**config.mk**
```make
export PLATFORM = ihp-sg13g2
export DESIGN_NAME = blinds_motor_driver_flat
export DESIGN_NICKNAME = d
export VERILOG_FILES = /design/src/rtl/blinds_motor_driver_pkg.sv /design/src/rtl/blinds_motor_driver_if.sv /design/src/rtl/blinds_travel_timer.sv /design/src/rtl/blinds_motor_driver.sv /design/src/flat_wrapper.sv
export SDC_FILE = /design/constraint.sdc
export NUM_CORES = 1
export LEC_CHECK = 0
export BUFFER_PORTS_ARGS = -buffer_cell sg13g2_buf_2
export CAP_MARGIN = 15
export CORE_ASPECT_RATIO = 1.1
export CORE_MARGIN = 20
export CORE_UTILIZATION = 53
export DETAILED_ROUTE_END_ITERATION = 12
export PLACE_DENSITY = 0.74
export SETUP_SLACK_MARGIN = 0.15
export SYNTH_ARGS = -nofsm -noshare
export SYNTH_HDL_FRONTEND = slang
export SYNTH_HIERARCHICAL = 1
export SYNTH_SLANG_ARGS = --single-unit
```
**constraint.sdc**
```tcl
create_clock -name clk_i -period 3.1 [get_ports clk_i]
set_clock_uncertainty 0.15 [all_clocks]
set_input_delay 0.62 -clock clk_i [delete_from_list [all_inputs] [get_ports clk_i]]
set_output_delay 0.62 -clock clk_i [all_outputs]
set_load 0.01 [all_outputs]
```
**src/rtl/blinds_motor_driver_pkg.sv**
```systemverilog
// Shared constants and FSM state type for the blinds motor driver.
package blinds_motor_driver_pkg;

  typedef enum logic [2:0] {
    ST_IDLE,
    ST_MOVE_UP,
    ST_MOVE_DOWN,
    ST_DEAD,
    ST_FAULT
  } state_e;

  localparam logic BLINDS_OPEN  = 1'b1;
  localparam logic BLINDS_CLOSE = 1'b0;

  localparam int unsigned POS_MAX_DEF       = 200;
  localparam int unsigned TIMEOUT_TICKS_DEF = 250;
  localparam int unsigned DEAD_TICKS_DEF    = 4;

endpackage

```
**src/rtl/blinds_motor_driver_if.sv**
```systemverilog
// Open/close command handshake between the blinds controller and the driver.
interface blinds_motor_driver_if;
  logic blinds_cmd_valid;
  logic blinds_cmd_ready;
  logic blinds_status;

  modport master (output blinds_cmd_valid, output blinds_status, input blinds_cmd_ready);
  modport slave  (input blinds_cmd_valid, input blinds_status, output blinds_cmd_ready);
endinterface

```
**src/rtl/blinds_travel_timer.sv**
```systemverilog
// Loadable down-counter; expired while the count sits at zero.
module blinds_travel_timer #(
  parameter int unsigned WIDTH = 8
) (
  input  logic             clk_i,
  input  logic             rst_ni,
  input  logic             start_i,
  input  logic [WIDTH-1:0] load_i,
  input  logic             en_i,
  output logic             expired_o
);

  logic [WIDTH-1:0] count_q;

  // Load on start (wins over enable), otherwise count down to zero and hold.
  always_ff @(posedge clk_i) begin
    if (!rst_ni) begin
      count_q <= '0;
    end else if (start_i) begin
      count_q <= load_i;
    end else if (en_i && (count_q != '0)) begin
      count_q <= count_q - WIDTH'(1);
    end
  end

  assign expired_o = (count_q == '0);

endmodule

```
**src/rtl/blinds_motor_driver.sv**
```systemverilog
// Two-wire blinds motor driver: command handshake, position tracking,
// reversal dead time, travel timeout and limit-switch fault latching.
module blinds_motor_driver
  import blinds_motor_driver_pkg::*;
#(
  parameter int unsigned POS_MAX       = POS_MAX_DEF,
  parameter int unsigned TIMEOUT_TICKS = TIMEOUT_TICKS_DEF,
  parameter int unsigned DEAD_TICKS    = DEAD_TICKS_DEF
) (
  input  logic                  clk_i,
  input  logic                  rst_ni,
  blinds_motor_driver_if.slave  blinds_cmd,
  input  logic                  step_tick_i,
  input  logic                  open_limit_i,
  input  logic                  closed_limit_i,
  input  logic                  fault_clear_i,
  output logic                  motor_up_o,
  output logic                  motor_down_o,
  output logic [7:0]            position_o,
  output logic                  position_valid_o,
  output logic                  busy_o,
  output logic                  done_o,
  output logic                  fault_o
);

  localparam int unsigned TW = $clog2(TIMEOUT_TICKS + 1);
  localparam int unsigned DW = (DEAD_TICKS > 1) ? $clog2(DEAD_TICKS) : 1;
  localparam logic [7:0]  POS_MAX_C = 8'(POS_MAX);

  state_e     state_q, state_d;
  logic [7:0] pos_q, pos_d;
  logic       pos_valid_q, pos_valid_d;
  logic       pend_up_q, pend_up_d;
  logic       done_d;
  logic       motor_up_q, motor_down_q, busy_q, done_q, fault_q, ready_q;
  logic       travel_start, dead_start;
  logic       travel_expired, dead_expired;
  logic       accept, both_limits, in_move;

  assign accept      = blinds_cmd.blinds_cmd_valid && ready_q;
  assign both_limits = open_limit_i && closed_limit_i;
  assign in_move     = (state_q == ST_MOVE_UP) || (state_q == ST_MOVE_DOWN);

  blinds_travel_timer #(.WIDTH(TW)) u_travel_timer (
    .clk_i     (clk_i),
    .rst_ni    (rst_ni),
    .start_i   (travel_start),
    .load_i    (TW'(TIMEOUT_TICKS)),
    .en_i      (step_tick_i && in_move),
    .expired_o (travel_expired)
  );

  // Loaded with DEAD_TICKS-1 so that expiry is seen in the last dead cycle.
  blinds_travel_timer #(.WIDTH(DW)) u_dead_timer (
    .clk_i     (clk_i),
    .rst_ni    (rst_ni),
    .start_i   (dead_start),
    .load_i    (DW'(DEAD_TICKS - 1)),
    .en_i      (state_q == ST_DEAD),
    .expired_o (dead_expired)
  );

  // Next state, position and done; sensor fault first, then limit, timeout, command.
  always_comb begin
    state_d      = state_q;
    pos_d        = pos_q;
    pos_valid_d  = pos_valid_q;
    pend_up_d    = pend_up_q;
    done_d       = 1'b0;
    travel_start = 1'b0;
    dead_start   = 1'b0;
    unique case (state_q)
      ST_IDLE: begin
        if (both_limits) begin
          state_d = ST_FAULT;
        end else if (accept) begin
          if (blinds_cmd.blinds_status == BLINDS_OPEN) begin
            if (open_limit_i) begin
              done_d = 1'b1;
            end else begin
              state_d      = ST_MOVE_UP;
              travel_start = 1'b1;
            end
          end else begin
            if (closed_limit_i) begin
              done_d = 1'b1;
            end else begin
              state_d      = ST_MOVE_DOWN;
              travel_start = 1'b1;
            end
          end
        end
      end
      ST_MOVE_UP: begin
        if (both_limits) begin
          state_d = ST_FAULT;
        end else if (open_limit_i) begin
          state_d     = ST_IDLE;
          done_d      = 1'b1;
          pos_d       = POS_MAX_C;
          pos_valid_d = 1'b1;
        end else begin
          if (step_tick_i && (pos_q < POS_MAX_C)) begin
            pos_d = pos_q + 8'd1;
          end
          if (travel_expired) begin
            state_d = ST_FAULT;
          end else if (accept && (blinds_cmd.blinds_status == BLINDS_CLOSE)) begin
            state_d    = ST_DEAD;
            pend_up_d  = 1'b0;
            dead_start = 1'b1;
          end
        end
      end
      ST_MOVE_DOWN: begin
        if (both_limits) begin
          state_d = ST_FAULT;
        end else if (closed_limit_i) begin
          state_d     = ST_IDLE;
          done_d      = 1'b1;
          pos_d       = '0;
          pos_valid_d = 1'b1;
        end else begin
          if (step_tick_i && (pos_q != '0)) begin
            pos_d = pos_q - 8'd1;
          end
          if (travel_expired) begin
            state_d = ST_FAULT;
          end else if (accept && (blinds_cmd.blinds_status == BLINDS_OPEN)) begin
            state_d    = ST_DEAD;
            pend_up_d  = 1'b1;
            dead_start = 1'b1;
          end
        end
      end
      ST_DEAD: begin
        if (both_limits) begin
          state_d = ST_FAULT;
        end else if (dead_expired) begin
          if (pend_up_q ? open_limit_i : closed_limit_i) begin
            state_d = ST_IDLE;
            done_d  = 1'b1;
          end else begin
            state_d      = pend_up_q ? ST_MOVE_UP : ST_MOVE_DOWN;
            travel_start = 1'b1;
          end
        end
      end
      ST_FAULT: begin
        if (fault_clear_i && !both_limits) begin
          state_d = ST_IDLE;
        end
      end
      default: state_d = ST_IDLE;
    endcase
    if (state_d == ST_FAULT) begin
      pos_valid_d = 1'b0;
    end
  end

  // State and registered outputs, decoded from the next state.
  always_ff @(posedge clk_i) begin
    if (!rst_ni) begin
      state_q      <= ST_IDLE;
      pos_q        <= '0;
      pos_valid_q  <= 1'b0;
      pend_up_q    <= 1'b0;
      motor_up_q   <= 1'b0;
      motor_down_q <= 1'b0;
      busy_q       <= 1'b0;
      done_q       <= 1'b0;
      fault_q      <= 1'b0;
      ready_q      <= 1'b1;
    end else begin
      state_q      <= state_d;
      pos_q        <= pos_d;
      pos_valid_q  <= pos_valid_d;
      pend_up_q    <= pend_up_d;
      motor_up_q   <= (state_d == ST_MOVE_UP);
      motor_down_q <= (state_d == ST_MOVE_DOWN);
      busy_q       <= (state_d != ST_IDLE);
      done_q       <= done_d;
      fault_q      <= (state_d == ST_FAULT);
      ready_q      <= (state_d == ST_IDLE) || (state_d == ST_MOVE_UP) ||
                      (state_d == ST_MOVE_DOWN);
    end
  end

  assign blinds_cmd.blinds_cmd_ready = ready_q;
  assign motor_up_o       = motor_up_q;
  assign motor_down_o     = motor_down_q;
  assign position_o       = pos_q;
  assign position_valid_o = pos_valid_q;
  assign busy_o           = busy_q;
  assign done_o           = done_q;
  assign fault_o          = fault_q;

endmodule

```
**src/flat_wrapper.sv**
```systemverilog
// flat-port wrapper written by rule: the top's interface ports become plain ports
module blinds_motor_driver_flat import blinds_motor_driver_pkg::*;
#(
  parameter int unsigned POS_MAX       = POS_MAX_DEF,
  parameter int unsigned TIMEOUT_TICKS = TIMEOUT_TICKS_DEF,
  parameter int unsigned DEAD_TICKS    = DEAD_TICKS_DEF
)
  (clk_i, rst_ni, step_tick_i, open_limit_i, closed_limit_i, fault_clear_i, motor_up_o, motor_down_o, position_o, position_valid_o, busy_o, done_o, fault_o, blinds_cmd_blinds_cmd_valid, blinds_cmd_blinds_status, blinds_cmd_blinds_cmd_ready);
  blinds_motor_driver_if blinds_cmd_i ();
  input  logic clk_i;
  input  logic rst_ni;
  input  logic step_tick_i;
  input  logic open_limit_i;
  input  logic closed_limit_i;
  input  logic fault_clear_i;
  output logic motor_up_o;
  output logic motor_down_o;
  output logic [7:0] position_o;
  output logic position_valid_o;
  output logic busy_o;
  output logic done_o;
  output logic fault_o;
  input wire logic [$bits(blinds_cmd_i.blinds_cmd_valid)-1:0] blinds_cmd_blinds_cmd_valid;
  input wire logic [$bits(blinds_cmd_i.blinds_status)-1:0] blinds_cmd_blinds_status;
  output wire logic [$bits(blinds_cmd_i.blinds_cmd_ready)-1:0] blinds_cmd_blinds_cmd_ready;
  assign blinds_cmd_i.blinds_cmd_valid = blinds_cmd_blinds_cmd_valid;
  assign blinds_cmd_i.blinds_status = blinds_cmd_blinds_status;
  assign blinds_cmd_blinds_cmd_ready = blinds_cmd_i.blinds_cmd_ready;
  blinds_motor_driver #(.POS_MAX(POS_MAX), .TIMEOUT_TICKS(TIMEOUT_TICKS), .DEAD_TICKS(DEAD_TICKS)) u_core (.clk_i(clk_i), .rst_ni(rst_ni), .blinds_cmd(blinds_cmd_i), .step_tick_i(step_tick_i), .open_limit_i(open_limit_i), .closed_limit_i(closed_limit_i), .fault_clear_i(fault_clear_i), .motor_up_o(motor_up_o), .motor_down_o(motor_down_o), .position_o(position_o), .position_valid_o(position_valid_o), .busy_o(busy_o), .done_o(done_o), .fault_o(fault_o));
endmodule
```
## After elaboration in Yosys (flattened, before gate mapping)

Index checks and enable logic that the tools add are counted.

- Flip-flop bits (word level): 29
- Bits in latches: 0
- Memory bits (writable): 0
- ROM bits: 0
- Output and inout bits: 15
- Memories: 0

- Add/subtract/negate cells: 4
- Multiply operators: 0
- Divide/modulo/power cells: 0
- $lt $le $gt $ge: 1
- Eq/ne operators: 19
- Shift operators: 0
- Muxes and demuxes: 74
- Bitwise operators: 2
- Reduce and logical (&&, ||, !) cells: 30

Operators by type and width:

| cell | number |
|---|---|
| $mux 8 | 8 |
| $mux 3 | 17 |
| $mux 1 | 39 |
| $ne 2x2->1 const B | 10 |
| $pmux 8 s2 | 1 |
| $reduce_bool 8->1 | 2 |
| $sub 8x1->8 const B | 2 |
| $pmux 3 s5 | 1 |
| $logic_and 1x1->1 | 10 |
| $reduce_and 5->1 | 2 |
| $eq 3x2->1 const B | 3 |
| $reduce_and 9->1 | 1 |
| $add 8x1->8 const B | 1 |
| $logic_not 8->1 | 1 |
| $lt 8x8->1 const B | 1 |
| $pmux 1 s2 | 4 |
| $reduce_bool 2->1 | 4 |
| $eq 3x1->1 const B | 2 |
| $eq 3x3->1 const B | 2 |
| $logic_not 3->1 | 2 |
| $mux 2 | 3 |
| $ne 3x3->1 const B | 2 |
| $pmux 1 s4 | 1 |
| $reduce_or 2->1 | 2 |
| 6 further kinds | 9 |

## Logic depth before layout (Yosys ltp)

Gate-level depths: netlist of run 1.

- Word-level depth: 10
- Mapped depth: 10
- Depth with buffers taken out: 9

## Cells and area by module

Netlist of run 1, hierarchy kept.

By module, submodules not included:

| module | instances | cells an instance | area each (um2) | sequential area each (um2) |
|---|---|---|---|---|
| blinds_motor_driver | 1 | 180 | 2485.3 | 881.8 |
| blinds_travel_timer at u_core.u_travel_timer | 1 | 59 | 879.9 | 391.9 |
| blinds_travel_timer at u_core.u_dead_timer | 1 | 14 | 201.4 | 98.0 |

## Worst setup path after synthesis of run 1

OpenSTA, ideal clock, no wires.

- Path kind: input -> register
- Start point: input port blinds_cmd_blinds_status
- End point: register u_core.u_travel_timer.count_q[0]
- Library setup time: 0.130 ns
- Arrival time: 1.555 ns
- Required time: 2.820 ns
- Setup slack: 1.265 ns
- Cell stages on the path: 7
- Path buffers: 0
- Path through: nand3b_1 > nor4_1 > a21oi_1 > o21ai_1 > inv_1 > o21ai_1 > a21oi_1

- Longest elaborated chain between the ends: 5

RTL lines:

| element | RTL line | RTL |
|---|---|---|
| start: declaration | flat_wrapper.sv:24 | `input wire logic [$bits(blinds_cmd_i.blinds_status)-1:0] blinds_cmd_blinds_status;` |
| $mux 1 | blinds_motor_driver.sv:77 | `if (blinds_cmd.blinds_status == BLINDS_OPEN) begin` |
| $mux 1 | blinds_motor_driver.sv:76 | `end else if (accept) begin` |
| $mux 1 | blinds_motor_driver.sv:74 | `if (both_limits) begin` |
| $pmux 1 s2 | blinds_motor_driver.sv:72 | `unique case (state_q)` |
| via u_core.travel_start | blinds_motor_driver.sv:36 | `logic travel_start, dead_start;` |
| $reduce_or 2->1 (no source line) | n/a |  |
| end signal: assignment | blinds_travel_timer.sv:20 | `count_q <= load_i;` |
| end signal: assignment | blinds_travel_timer.sv:22 | `count_q <= count_q - WIDTH'(1);` |
| end: declaration | blinds_travel_timer.sv:13 | `logic [WIDTH-1:0] count_q;` |

The timed path passes the listed nets, and every way through them passes these cells.
A chain may end at the register's enable or synchronous reset.

## Final worst setup path of run 1

Same ends and word-level chain as after synthesis.

==> impl_summary.log, run 1 <==
[metrics] Max-Cap Viols: 0
[metrics] sequential share of power: 69.7%
[metrics] number of standard cells after synthesis: ~250
[metrics] # resized after CTS: 0
[metrics] clock network latency to the later pin of the worst-skew pair: about 0.20 ns
[metrics] Worst Reg-to-Reg Cells: 8
[metrics] Inserted Diodes: 0
[metrics] total of hold buffers inserted after clock tree synthesis: 0
[metrics] Final Net Count: about 330
[metrics] Util after Layout: 62.2%
[metrics] minimum period implied by the final worst setup slack: slightly below 2 ns
[metrics] antenna violations before repair: 0
[metrics] maximum level of the CTS H-tree: 2
[metrics] clock network fraction of total power: 17.9%
[metrics] arrival time of data at the critical path endpoint: 1.90 ns
[metrics] clock transition at the registers of the reported paths: about 0.05 ns
[metrics] share of the yosys chip area belonging to registers: 38.5%
[metrics] leakage dissipation: around 170 nW
[metrics] beginning of the worst hold path: u_core/u_dead_timer/count_q[1]
[metrics] Overflow after GRT: 0
[metrics] antenna violation net count after detailed routing: 0
[metrics] setup tns final: 0 ns
[metrics] number of max-fanout violations in the final report: 0
[metrics] post-detailed-placement half-perimeter wirelength: 5270 um
[metrics] Min-Delay Path Class: reg2reg
[metrics] vias: around 1900
[metrics] largest net degree at the start of global routing: 9
[metrics] P&R area growth vs syn: 12.8%
[metrics] Critical Setup Path Class: in2reg
[metrics] Reg-to-Reg Start: u_core/state_q[1]
[metrics] length of the first detailed-routing pass in iterations: 4
[metrics] mean cell area of the mapped netlist: approximately 14 um2
[metrics] number of warnings reported in the yosys synthesis log: 6
[metrics] final wirelength: 6590 um
[metrics] number of filler cells placed in the layout: between 300 and 400
[metrics] largest fanout on the critical path: 8
[metrics] core box area: between 6000 and 7000 um2
[metrics] relative contribution of combinational cells to total power: between 10% and 20%
[metrics] overall track demand over capacity in global routing: roughly 6.3%
[metrics] final clock period utilization by the worst path: 63.9%
[metrics] leading area contributor after synthesis: sg13g2_dfrbpq_1
[metrics] number of storage elements in the synthesis netlist: 28
[metrics] slack of the worst reg-to-reg path: between 1 and 1.5 ns
[metrics] power per unit of standard cell area: approximately 180 nW/um2
[metrics] first-pass GRT wire length: between 10000 and 15000 um
[metrics] power after layout: approximately 0.74 mW
[metrics] result of the run: completed
[metrics] Crit path required time: roughly 3.0 ns
[metrics] Cell variety after synth: 35
[metrics] count of input and output buffers: 22
[metrics] combined area of all synthesized cells: ~3600 um2
[metrics] clock tree from TritonCTS: done
[metrics] number of DRC violations after detailed-routing iteration 0: ~150
[metrics] buffer levels on the longest clock path: 2
[metrics] number of placement rows: 22
[metrics] Die H: ~130 um
[metrics] Setup Fix Bufs, Post-CTS: 0
[metrics] type of element launching the critical path: input pin
[metrics] cts bufs inserted: 5
[metrics] switching power total: roughly 0.14 mW
[metrics] design internal power: approximately 0.60 mW
[metrics] number of top-level pins: 23
[metrics] number of well-tap cells placed: 0
[metrics] post-synth top area share: 38.5%
[metrics] dominant cells by area after synthesis: sg13g2_dfrbpq_1, sg13g2_o21ai_1, sg13g2_a21oi_1, sg13g2_a22oi_1, sg13g2_nand3_1
[metrics] number of DRC violations after detailed routing: 0
[metrics] maximum clock frequency: ~0.51 GHz
[metrics] clock sinks: 28
[metrics] actual transition at the worst max-transition pin: between 0.3 and 0.4 ns
[metrics] relative max-transition margin: between 80% and 90%
[metrics] Clock Root Buffer: sg13g2_buf_4
[metrics] Critical Path Max Stage Delay: around 0.34 ns
[metrics] share of final-layout standard cells stronger than drive strength 1: between 10% and 20%
[metrics] worst hold path endpoint: u_core/u_dead_timer/count_q[0]
[metrics] RSZ-0062 raised after global routing: false
[metrics] effective utilization at floorplan: between 50% and 60%
[metrics] routed vias/inst: 5.90
[metrics] cell type of the slowest stage on the worst timing path: sg13g2_o21ai_1
[metrics] maximum ir drop on the vdd rail: approximately 0.0013 V
[metrics] Chip Width: ~120 um
[metrics] number of setup violations in the final report: 0
[metrics] via count of the first global-routing pass: around 1800
[metrics] cell-by-cell listing of the critical path: buf_2 > nand3b_1 > nor4_1 > a21oi_1 > o21ai_1 > inv_1 > buf_1 > o21ai_1 > a21oi_1
[metrics] Die Outline Area: approximately 15000 um2
[metrics] Final Max Slew Viols: 0
[metrics] capture instance of the worst register-to-register path: u_core/u_travel_timer/count_q[0]
[metrics] count of final hold-check violations: 0
[metrics] kind of end point of the critical path: register
[metrics] global placement routability congestion: 0.485
[metrics] Sw Share: roughly a fifth
[metrics] Worst Hold Path Cells: 2
[metrics] post-DR wirelength/cell: between 20 and 25 um
-- placed cells by master (no fill, tap or decap), types with 2 or more instances in the layout --
cell type        synthesis  routed
sg13g2_nand2_1          16      16
sg13g2_mux2_1            4       4
sg13g2_a21oi_1          22      22
sg13g2_or3_1             3       3
sg13g2_nor3_1            8       8
sg13g2_or2_1             5       5
sg13g2_a221oi_1          6       6
sg13g2_nand4_1           8       8
sg13g2_and3_1            3       3
sg13g2_nand2b_1          6       6
sg13g2_nor2_1           12      12
sg13g2_nor2b_1          14      14
sg13g2_or2_2             2       2
sg13g2_nor2_2            3       3
sg13g2_tiehi             3      36
sg13g2_nor3_2            2       2
sg13g2_o21ai_1          25      25
sg13g2_tielo             1       2
sg13g2_inv_1            16      16
sg13g2_buf_4             4       5
sg13g2_nand3_1          15      15
sg13g2_a21o_1            3       3
sg13g2_buf_2             3      22
sg13g2_a22oi_1          15      15
sg13g2_dfrbpq_1         28      28
sg13g2_nand3b_1          3       3
sg13g2_and2_1            9       9
sg13g2_buf_1             2      15
sg13g2_nor4_1            4       4
-- logic make-up after synthesis --
logic type      share of synthesized area, %
flops                                   38.5
compound gates                          20.4
buf+inv                                 7.22
mux                                     2.03
simple gates                            31.0
other cells                            0.814
-- registers in the layout (all words and copies together) (netlist names) --
name,flops
u_core/u_dead_timer/count_q,2
u_core/motor_up_o,1
u_core/blinds_cmd.blinds_cmd_ready,1
u_core/pend_up_q,1
u_core/position_valid_o,1
u_core/u_travel_timer/count_q,8
u_core/motor_down_o,1
u_core/done_o,1
u_core/state_q,2
u_core/busy_o,1
u_core/fault_o,1
u_core/position_o,8
-- Yosys cell counts (all sizes together) --
cell type,instances
and2,9
dfrbpq,28
a21oi,23
nand2b,7
mux2,4
or3,3
and4,1
nor2b,15
nand4,8
nand2,16
buf,12
or2,7
nor4,4
nor2,15
tielo,1
nor3,10
a221oi,6
a21o,3
nand3,15
a22oi,15
tiehi,3
o21ai,25
inv,16
nand3b,3
and3,4
-- layout make-up --
type | instances | area [um2] | area share [%]
Timing Repair Buffer | 37 | 308 | 7.66
Sequential cell | 28 | 1370 | 34.1
Tie cell | 38 | 276 | 6.85
Multi-Input combinational cell | 193 | 1910 | 47.4
Inverter | 16 | 87.1 | 2.16
Clock buffer | 5 | 72.6 | 1.80
-- per-stage QoR --
step                      hold WS, ns  cell area [um2]  cells  setup slack (ns)
after floorplan                 0.166             3810    287              1.27
after global placement          0.177             3950    312             0.964
after detailed placement        0.191             3950    312             0.933
after CTS                       0.206             4020    317              1.13
after global routing            0.238             4020    317             0.978
final                           0.206             4020    317              1.12
-- metal layers --
layer | vias up | global-route usage (%) | wire length, um
Metal5 | - | 0 | 3
Metal4 | 2 | 0 | 301
Metal3 | 51 | 8.95 | 2640
Metal2 | 801 | 17.5 | 3650
Metal1 | 1015 | - | -
-- critical path, delay by kind of cell --
family                 cells  cell delay (ns)
buffers and inverters      3             0.38
and+or+nand+nor            2             0.31
AOI/OAI and AO/OA          4             0.59
-- power groups by stage --
| stage | clock [mW] | combinational, mW | sequential [mW] |
|---|---|---|---|
| 5_1_grt | 0.152 | 0.103 | 0.515 |
| 3_3_place_gp | 0 | 0.0902 | 0.522 |
| 2_1_floorplan | 0 | 0.0683 | 0.520 |
| 4_1_cts | 0.138 | 0.0915 | 0.515 |
| 6_report | 0.132 | 0.0917 | 0.515 |
| 3_5_place_dp | 0 | 0.0910 | 0.522 |
-- worst max path at each step --
stage	from	to	slack (ns)
3_5_place_dp	blinds_cmd_blinds_status	u_core/u_travel_timer/count_q[0]	0.93
4_1_cts	blinds_cmd_blinds_status	u_core/u_travel_timer/count_q[0]	1.13
6_report	blinds_cmd_blinds_status	u_core/u_travel_timer/count_q[0]	1.12
5_1_grt	blinds_cmd_blinds_status	u_core/u_travel_timer/count_q[2]	0.98
2_1_floorplan	blinds_cmd_blinds_status	u_core/u_travel_timer/count_q[0]	1.27
3_3_place_gp	blinds_cmd_blinds_status	u_core/u_travel_timer/count_q[0]	0.96
(Power assumes the default switching activity.)
==> run 2: changes to the inputs <==
--- a/config.mk
+++ b/config.mk
@@ -5,13 +5,14 @@
 export SDC_FILE = /design/constraint.sdc
 export NUM_CORES = 1
 export LEC_CHECK = 0
+export ABC_AREA = 1
 export BUFFER_PORTS_ARGS = -buffer_cell sg13g2_buf_2
 export CAP_MARGIN = 15
 export CORE_ASPECT_RATIO = 1.1
 export CORE_MARGIN = 20
 export CORE_UTILIZATION = 53
 export DETAILED_ROUTE_END_ITERATION = 12
-export PLACE_DENSITY = 0.74
+export PLACE_DENSITY = 0.77
 export SETUP_SLACK_MARGIN = 0.15
 export SYNTH_ARGS = -nofsm -noshare
 export SYNTH_HDL_FRONTEND = slang
==> constraint.sdc (replaced) <==
create_clock -name clk_i -period 1.75 [get_ports clk_i]
set_clock_uncertainty 0.15 [all_clocks]
set_input_delay 0.35 -clock clk_i [delete_from_list [all_inputs] [get_ports clk_i]]
set_output_delay 0.35 -clock clk_i [all_outputs]
set_load 0.01 [all_outputs]
==> run 2 against run 1 <==
Final area rose by 5.4%. Register-to-register slack worse by 1.1 ns. Utilization up 3.3 points. Largest power group unchanged. Synthesized cell count up 17%. Sequential share of layout area down 1.7 points. Via count is 9.0% higher.
==> impl_summary.log, run 2 <==
[metrics] result of the run: completed
[metrics] Reg-to-Reg Start: u_core/u_travel_timer/count_q[1]
[metrics] Critical Setup Path Class: reg2reg
[metrics] overall track demand over capacity in global routing: under 10%
[metrics] wl on Metal2: 3700 um
[metrics] routed length on Metal3: around 2700 um
[metrics] mean cell area of the mapped netlist: 12.0 um2
[metrics] share of final-layout standard cells stronger than drive strength 1: a little over an eighth
[metrics] most frequent standard cell in the layout excluding fill and tap cells: sg13g2_nand2_1
[metrics] Inserted Diodes: 0
[metrics] slack of the worst reg-to-reg path: about 0.23 ns
[metrics] Worst Reg-to-Reg Cells: 9
[metrics] number of filler cells placed in the layout: approximately 390
[metrics] number of storage elements in the synthesis netlist: 28
[metrics] relative max-transition margin: between 90 and 100%
[metrics] minimum period implied by the final worst setup slack: between 1.5 and 2 ns
[metrics] number of setup violations in the final report: 0
[metrics] clock sinks: 28
[metrics] P&R area growth vs syn: 18.9%
[metrics] RSZ-0062 raised after global routing: true
[metrics] leading area contributor after synthesis: sg13g2_dfrbpq_1
[metrics] Critical path origin: u_core/u_travel_timer/count_q[1]
[metrics] number of top-level pins: 23
[metrics] capture instance of the worst register-to-register path: u_core/u_travel_timer/count_q[4]
[metrics] post-route insts no fill: 380
[metrics] most common library cells after synthesis: sg13g2_nand2_1, sg13g2_inv_1, sg13g2_nor2_1
[metrics] actual transition at the worst max-transition pin: between 0.2 and 0.25 ns
[metrics] number of DRC violations after detailed routing: 0
[metrics] Final Net Count: 390
[metrics] antenna violation net count after detailed routing: 0
[metrics] maximum clock frequency: between 0.6 and 0.7 GHz
[metrics] share of the yosys chip area belonging to registers: between 30% and 40%
[metrics] dominant cells by area after synthesis: sg13g2_dfrbpq_1, sg13g2_nand2_1, sg13g2_nor2_1, sg13g2_a21oi_1, sg13g2_inv_1
[metrics] count of final hold-check violations: 0
[metrics] Min-Delay Path Class: reg2reg
[metrics] setup tns final: 0 ns
[metrics] crit path capture: u_core/u_travel_timer/count_q[4]
[metrics] clock tree from TritonCTS: done
[metrics] most used cells in the layout excluding fill and tap cells: sg13g2_nand2_1, sg13g2_inv_1, sg13g2_tiehi
[metrics] Cell variety after synth: 28
[metrics] clock transition at the registers of the reported paths: 0.05 ns
[metrics] Clock Root Buffer: sg13g2_buf_4
[metrics] largest net degree at the start of global routing: 9
[metrics] number of placement rows: 22
[metrics] most frequent cell after synthesis: sg13g2_nand2_1
[metrics] Die Outline Area: 14900 um2
[metrics] largest fanout on the critical path: 8
[metrics] maximum ir drop on the vdd rail: approximately 0.0024 V
[metrics] Max-Cap Viols: 0
[metrics] number of DRC violations after detailed-routing iteration 0: 118
[metrics] power per unit of standard cell area: ~350 nW/um2
[metrics] Chip Width: about 120 um
[metrics] number of well-tap cells placed: 0
[metrics] number of placed instances, taps included: ~360
[metrics] length of the first detailed-routing pass in iterations: 4
[metrics] highest layer used for signal routing: Metal4
[metrics] buffer levels on the longest clock path: 2
[metrics] effective utilization at floorplan: a little under three fifths
[metrics] via count of the first global-routing pass: about 1900
[metrics] first-pass GRT wire length: approximately 11000 um
[metrics] clock network latency to the later pin of the worst-skew pair: ~0.19 ns
[metrics] vias: roughly 2000
[metrics] Overflow after GRT: 0
[metrics] final clock period utilization by the worst path: between 80% and 90%
[metrics] most used flip-flop cell after synthesis: sg13g2_dfrbpq_1
[metrics] number of standard cells after synthesis: approximately 300
[metrics] combined area of all synthesized cells: 3570 um2
[metrics] antenna violations before repair: 0
[metrics] Final Max Slew Viols: 0
[metrics] post-detailed-placement half-perimeter wirelength: approximately 5200 um
[metrics] maximum level of the CTS H-tree: 2
[metrics] post-synth top area share: 38.5%
[metrics] number of warnings reported in the yosys synthesis log: 6
[metrics] routed vias/inst: 5.36
[metrics] kind of end point of the critical path: register
[metrics] leakage dissipation: about 150 nW
[metrics] Crit path required time: around 1.7 ns
[metrics] final wirelength: ~6700 um
[metrics] Die H: approximately 130 um
[metrics] type of element launching the critical path: register
[metrics] WL Metal4: between 200 and 250 um
[metrics] global placement routability congestion: about 0.48
[metrics] count of input and output buffers: 22
[metrics] arrival time of data at the critical path endpoint: 1.45 ns
[metrics] number of max-fanout violations in the final report: 0
[metrics] cts bufs inserted: 5
[metrics] total of hold buffers inserted after clock tree synthesis: 0
[metrics] core box area: about 6500 um2
[metrics] post-DR wirelength/cell: ~18 um
run 2: changes by cell type after synthesis, sizes merged, moves of 7 or more:
cell / previous run / this run
nand2: 16 / 69
inv: 16 / 46
nor2: 15 / 39
a22oi: 15 / 3
nor2b: 15 / 5
and2: 9 / 1
buf: 12 / 4
nand3: 15 / 22
or2: 7 / 0
run 2: area by class of cell:
type	instances	area (um2)	area share [%]
Tie cell	38	276	6.50
Inverter	46	263	6.20
Clock buffer	5	72.6	1.71
Sequential cell	28	1370	32.3
Multi-Input combinational cell	215	1870	44.0
Timing Repair Buffer	48	392	9.24
run 2: cells by family after synthesis:
kind of cell	after synthesis	synth area share (%)
simple gates	156	36.3
compound gates	56	14.5
buf+inv	50	8.65
flops	28	38.5
other cells	4	0.814
xor+xnor	3	1.22
run 2: metal layers:
metal | global-route usage, % | up-vias
Metal1 | - | 1103
Metal2 | 16.6 | 883
Metal3 | 8.88 | 51
Metal4 | 0 | 0
Metal5 | 0 | -
run 2: per-stage QoR:
stage	util [%]	hold slack (ns)	area, um2	worst slack, ns	power (mW)
after global placement	62.7	0.150	4060	0.181	1.22
after global routing	65.6	0.169	4240	0.138	1.54
after CTS	63.8	0.158	4130	0.159	1.47
after detailed placement	62.7	0.143	4060	0.160	1.23
after floorplan	-	0.125	3810	0.376	1.15
final	65.6	0.156	4240	0.226	1.48
run 2: report_power, final:
part           internal [mW]  switching [mW]
clock                  0.106           0.128
combinational          0.111           0.181
sequential             0.922          0.0287
total                   1.14           0.337
run 2: worst max-delay path: stages, from the launching register on:
cell and delay [ns]:
sg13g2_dfrbpq_1 0.21, sg13g2_nor2_2 0.11, sg13g2_nand3_1 0.15, sg13g2_nor3_2 0.15, sg13g2_nand3_1 0.18, sg13g2_buf_1 0.12
sg13g2_nand2_2 0.08, sg13g2_nand2_2 0.13, sg13g2_nor2_1 0.08, sg13g2_nor3_1 0.04
run 2: worst min path at each step:
stage	from	end	slack [ns]	cells after the start
6_report	u_core/u_travel_timer/count_q[7]	u_core/u_travel_timer/count_q[7]	0.16	2
5_1_grt	u_core/u_travel_timer/count_q[7]	u_core/u_travel_timer/count_q[7]	0.17	2
4_1_cts	u_core/u_travel_timer/count_q[7]	u_core/u_travel_timer/count_q[7]	0.16	2
3_5_place_dp	u_core/u_travel_timer/count_q[7]	u_core/u_travel_timer/count_q[7]	0.14	2
3_3_place_gp	u_core/u_travel_timer/count_q[7]	u_core/u_travel_timer/count_q[7]	0.15	2
2_1_floorplan	u_core/u_travel_timer/count_q[7]	u_core/u_travel_timer/count_q[7]	0.13	2
run 2: timing repair:
| action | CTS | global route |
|---|---|---|
| endpoints found under the setup margin | 0 | 14 |
| setup buffers | 0 | 14 |
| gates resized for setup | 0 | 3 |
==> run 3: changes to the inputs <==
--- a/config.mk
+++ b/config.mk
@@ -10,9 +10,9 @@
 export CAP_MARGIN = 15
 export CORE_ASPECT_RATIO = 1.1
 export CORE_MARGIN = 20
-export CORE_UTILIZATION = 53
+export CORE_UTILIZATION = 59
 export DETAILED_ROUTE_END_ITERATION = 12
-export PLACE_DENSITY = 0.77
+export PLACE_DENSITY = 0.81
 export SETUP_SLACK_MARGIN = 0.15
 export SYNTH_ARGS = -nofsm -noshare
 export SYNTH_HDL_FRONTEND = slang
==> constraint.sdc (replaced) <==
create_clock -name clk_i -period 1.6 [get_ports clk_i]
set_clock_uncertainty 0.15 [all_clocks]
set_input_delay 0.32 -clock clk_i [delete_from_list [all_inputs] [get_ports clk_i]]
set_output_delay 0.32 -clock clk_i [all_outputs]
set_load 0.01 [all_outputs]
==> run 3 against run 2 <==
Register-to-register slack got worse by 0.03 ns. Power up 9.4%. Clock power increased by 7%. Critical path depth is the same. Combinational power increased by 10%. Sequential share of layout area shrank 0.25 points. Utilization grew 11 points. First-iteration DRC count grew 17%. Via count up 2.2%. Largest cell class unchanged. Critical path type unchanged. Worst hold slack better by 0.0079 ns. Setup slack worse by 0.030 ns.
==> impl_summary.log, run 3 (same netlist as run 2, synthesis figures left out) <==
[metrics] Final Max Slew Viols: 0
[metrics] Critical path origin: u_core/u_travel_timer/count_q[0]
[metrics] post-DR wirelength/cell: between 15 and 20 um
[metrics] maximum level of the CTS H-tree: 2
[metrics] clock network latency to the later pin of the worst-skew pair: 0.19 ns
[metrics] beginning of the worst hold path: u_core/u_dead_timer/count_q[1]
[metrics] routed vias/inst: about 5.4
[metrics] most used cells in the layout excluding fill and tap cells: sg13g2_nand2_1, sg13g2_inv_1, sg13g2_tiehi
[metrics] number of max-fanout violations in the final report: 0
[metrics] worst setup slack before clock tree synthesis: 0.0941 ns
[metrics] relative max-transition margin: between 90% and 100%
[metrics] P&R area growth vs syn: 20.4%
[metrics] Overflow after GRT: 0
[metrics] first-pass GRT wire length: around 11000 um
[metrics] Die Outline Area: 13900 um2
[metrics] slack of the critical path: approximately 0.20 ns
[metrics] Reg-to-Reg Start: u_core/u_travel_timer/count_q[0]
[metrics] kind of end point of the critical path: register
[metrics] RSZ-0062 raised after global routing: true
[metrics] Max-Cap Viols: 0
[metrics] clock transition at the registers of the reported paths: roughly 0.05 ns
[metrics] clock sinks: 28
[metrics] Inserted Diodes: 0
[metrics] number of placement rows: 20
[metrics] Clock Root Buffer: sg13g2_buf_4
[metrics] Critical Setup Path Class: reg2reg
[metrics] length of the first detailed-routing pass in iterations: 4
[metrics] maximum clock frequency: about 0.71 GHz
[metrics] most frequent standard cell in the layout excluding fill and tap cells: sg13g2_nand2_1
[metrics] actual transition at the worst max-transition pin: around 0.20 ns
[metrics] post-detailed-placement half-perimeter wirelength: between 5000 and 6000 um
[metrics] power per unit of standard cell area: between 300 and 400 nW/um2
[metrics] buffer levels on the longest clock path: 2
[metrics] count of final hold-check violations: 0
[metrics] cts bufs inserted: 5
[metrics] Die H: 122 um
[metrics] minimum period implied by the final worst setup slack: between 1 and 1.5 ns
[metrics] via count of the first global-routing pass: 1879
[metrics] number of DRC violations after detailed routing: 0
[metrics] Final Net Count: around 390
[metrics] core box area: ~5600 um2
[metrics] vias: about 2100
[metrics] number of DRC violations after detailed-routing iteration 0: around 140
[metrics] global placement routability congestion: 0.483
[metrics] number of well-tap cells placed: 0
[metrics] leakage dissipation: 97.5 nW
[metrics] number of setup violations in the final report: 0
[metrics] count of input and output buffers: 22
[metrics] number of filler cells placed in the layout: 275
[metrics] effective utilization at floorplan: 63.8%
[metrics] type of element launching the critical path: register
[metrics] antenna violation net count after detailed routing: 0
[metrics] clock tree from TritonCTS: done
[metrics] total of hold buffers inserted after clock tree synthesis: 0
[metrics] overall track demand over capacity in global routing: 6.69%
[metrics] maximum ir drop on the vdd rail: roughly 0.0031 V
[metrics] final clock period utilization by the worst path: between 80% and 90%
[metrics] largest fanout on the critical path: 5
[metrics] Chip Width: 114 um
[metrics] Crit path required time: roughly 1.5 ns
[metrics] arrival time of data at the critical path endpoint: ~1.3 ns
[metrics] setup tns final: 0 ns
[metrics] result of the run: completed
[metrics] share of final-layout standard cells stronger than drive strength 1: between 15 and 20%
[metrics] final wirelength: approximately 6700 um
[metrics] number of top-level pins: 23
[metrics] WHS: 0.164 ns
[metrics] Min-Delay Path Class: reg2reg
[metrics] Util after Layout: around three quarters
[metrics] antenna violations before repair: 0
[metrics] largest net degree at the start of global routing: 9
[run 3: final cells by class]
| cell class | instances | area, um2 | share of cell area [%] |
|---|---|---|---|
| Multi-Input combinational cell | 215 | 1880 | 43.7 |
| Sequential cell | 28 | 1380 | 32.1 |
| Timing Repair Buffer | 52 | 428 | 9.97 |
| Tie cell | 38 | 276 | 6.42 |
| Inverter | 46 | 265 | 6.17 |
| Clock buffer | 5 | 72.6 | 1.69 |
[run 3: power breakdown]
group	internal (mW)	switching (mW)	total [mW]
combinational	0.123	0.200	0.322
clock	0.116	0.135	0.250
sequential	1.01	0.0311	1.04
total	1.25	0.366	1.61
[run 3: repair_timing]
action,CTS,global route
resized for setup,0,10
endpoints found under the setup margin,0,16
setup buffers,0,12
[run 3: worst max-delay path: stages (launching register included)]
cell and delay [ns]:
sg13g2_dfrbpq_2 0.20, sg13g2_nor2_2 0.07, sg13g2_nand3_1 0.11, sg13g2_nor3_2 0.15
sg13g2_nand3_1 0.15, sg13g2_buf_1 0.11, sg13g2_nand2_2 0.06, sg13g2_buf_1 0.09
sg13g2_nand3_1 0.09, sg13g2_a21oi_1 0.09
[run 3: path summary, 6_finish.rpt]
path,to,slack (ns),cells past startpoint
max,u_core/u_travel_timer/count_q[1],0.20,9
min,u_core/u_dead_timer/count_q[1],0.16,2
max reg2reg,u_core/u_travel_timer/count_q[1],0.20,9
min reg2reg,u_core/u_dead_timer/count_q[1],0.16,2
[run 3: stage by stage]
step	total power, mW	cell area [um2]	std cells
2_1_floorplan	1.25	3810	331
3_3_place_gp	1.34	4100	367
3_5_place_dp	1.35	4100	367
4_1_cts	1.60	4170	372
5_1_grt	1.69	4300	384
6_report	1.61	4300	384
[run 3: routing by layer]
layer / track usage (%) / up-vias / wire length [um]
Metal5: 0 / - / 23
Metal4: 0 / 2 / 394
Metal3: 10.2 / 82 / 2800
Metal2: 17.5 / 890 / 3500
Metal1: - / 1108 / -
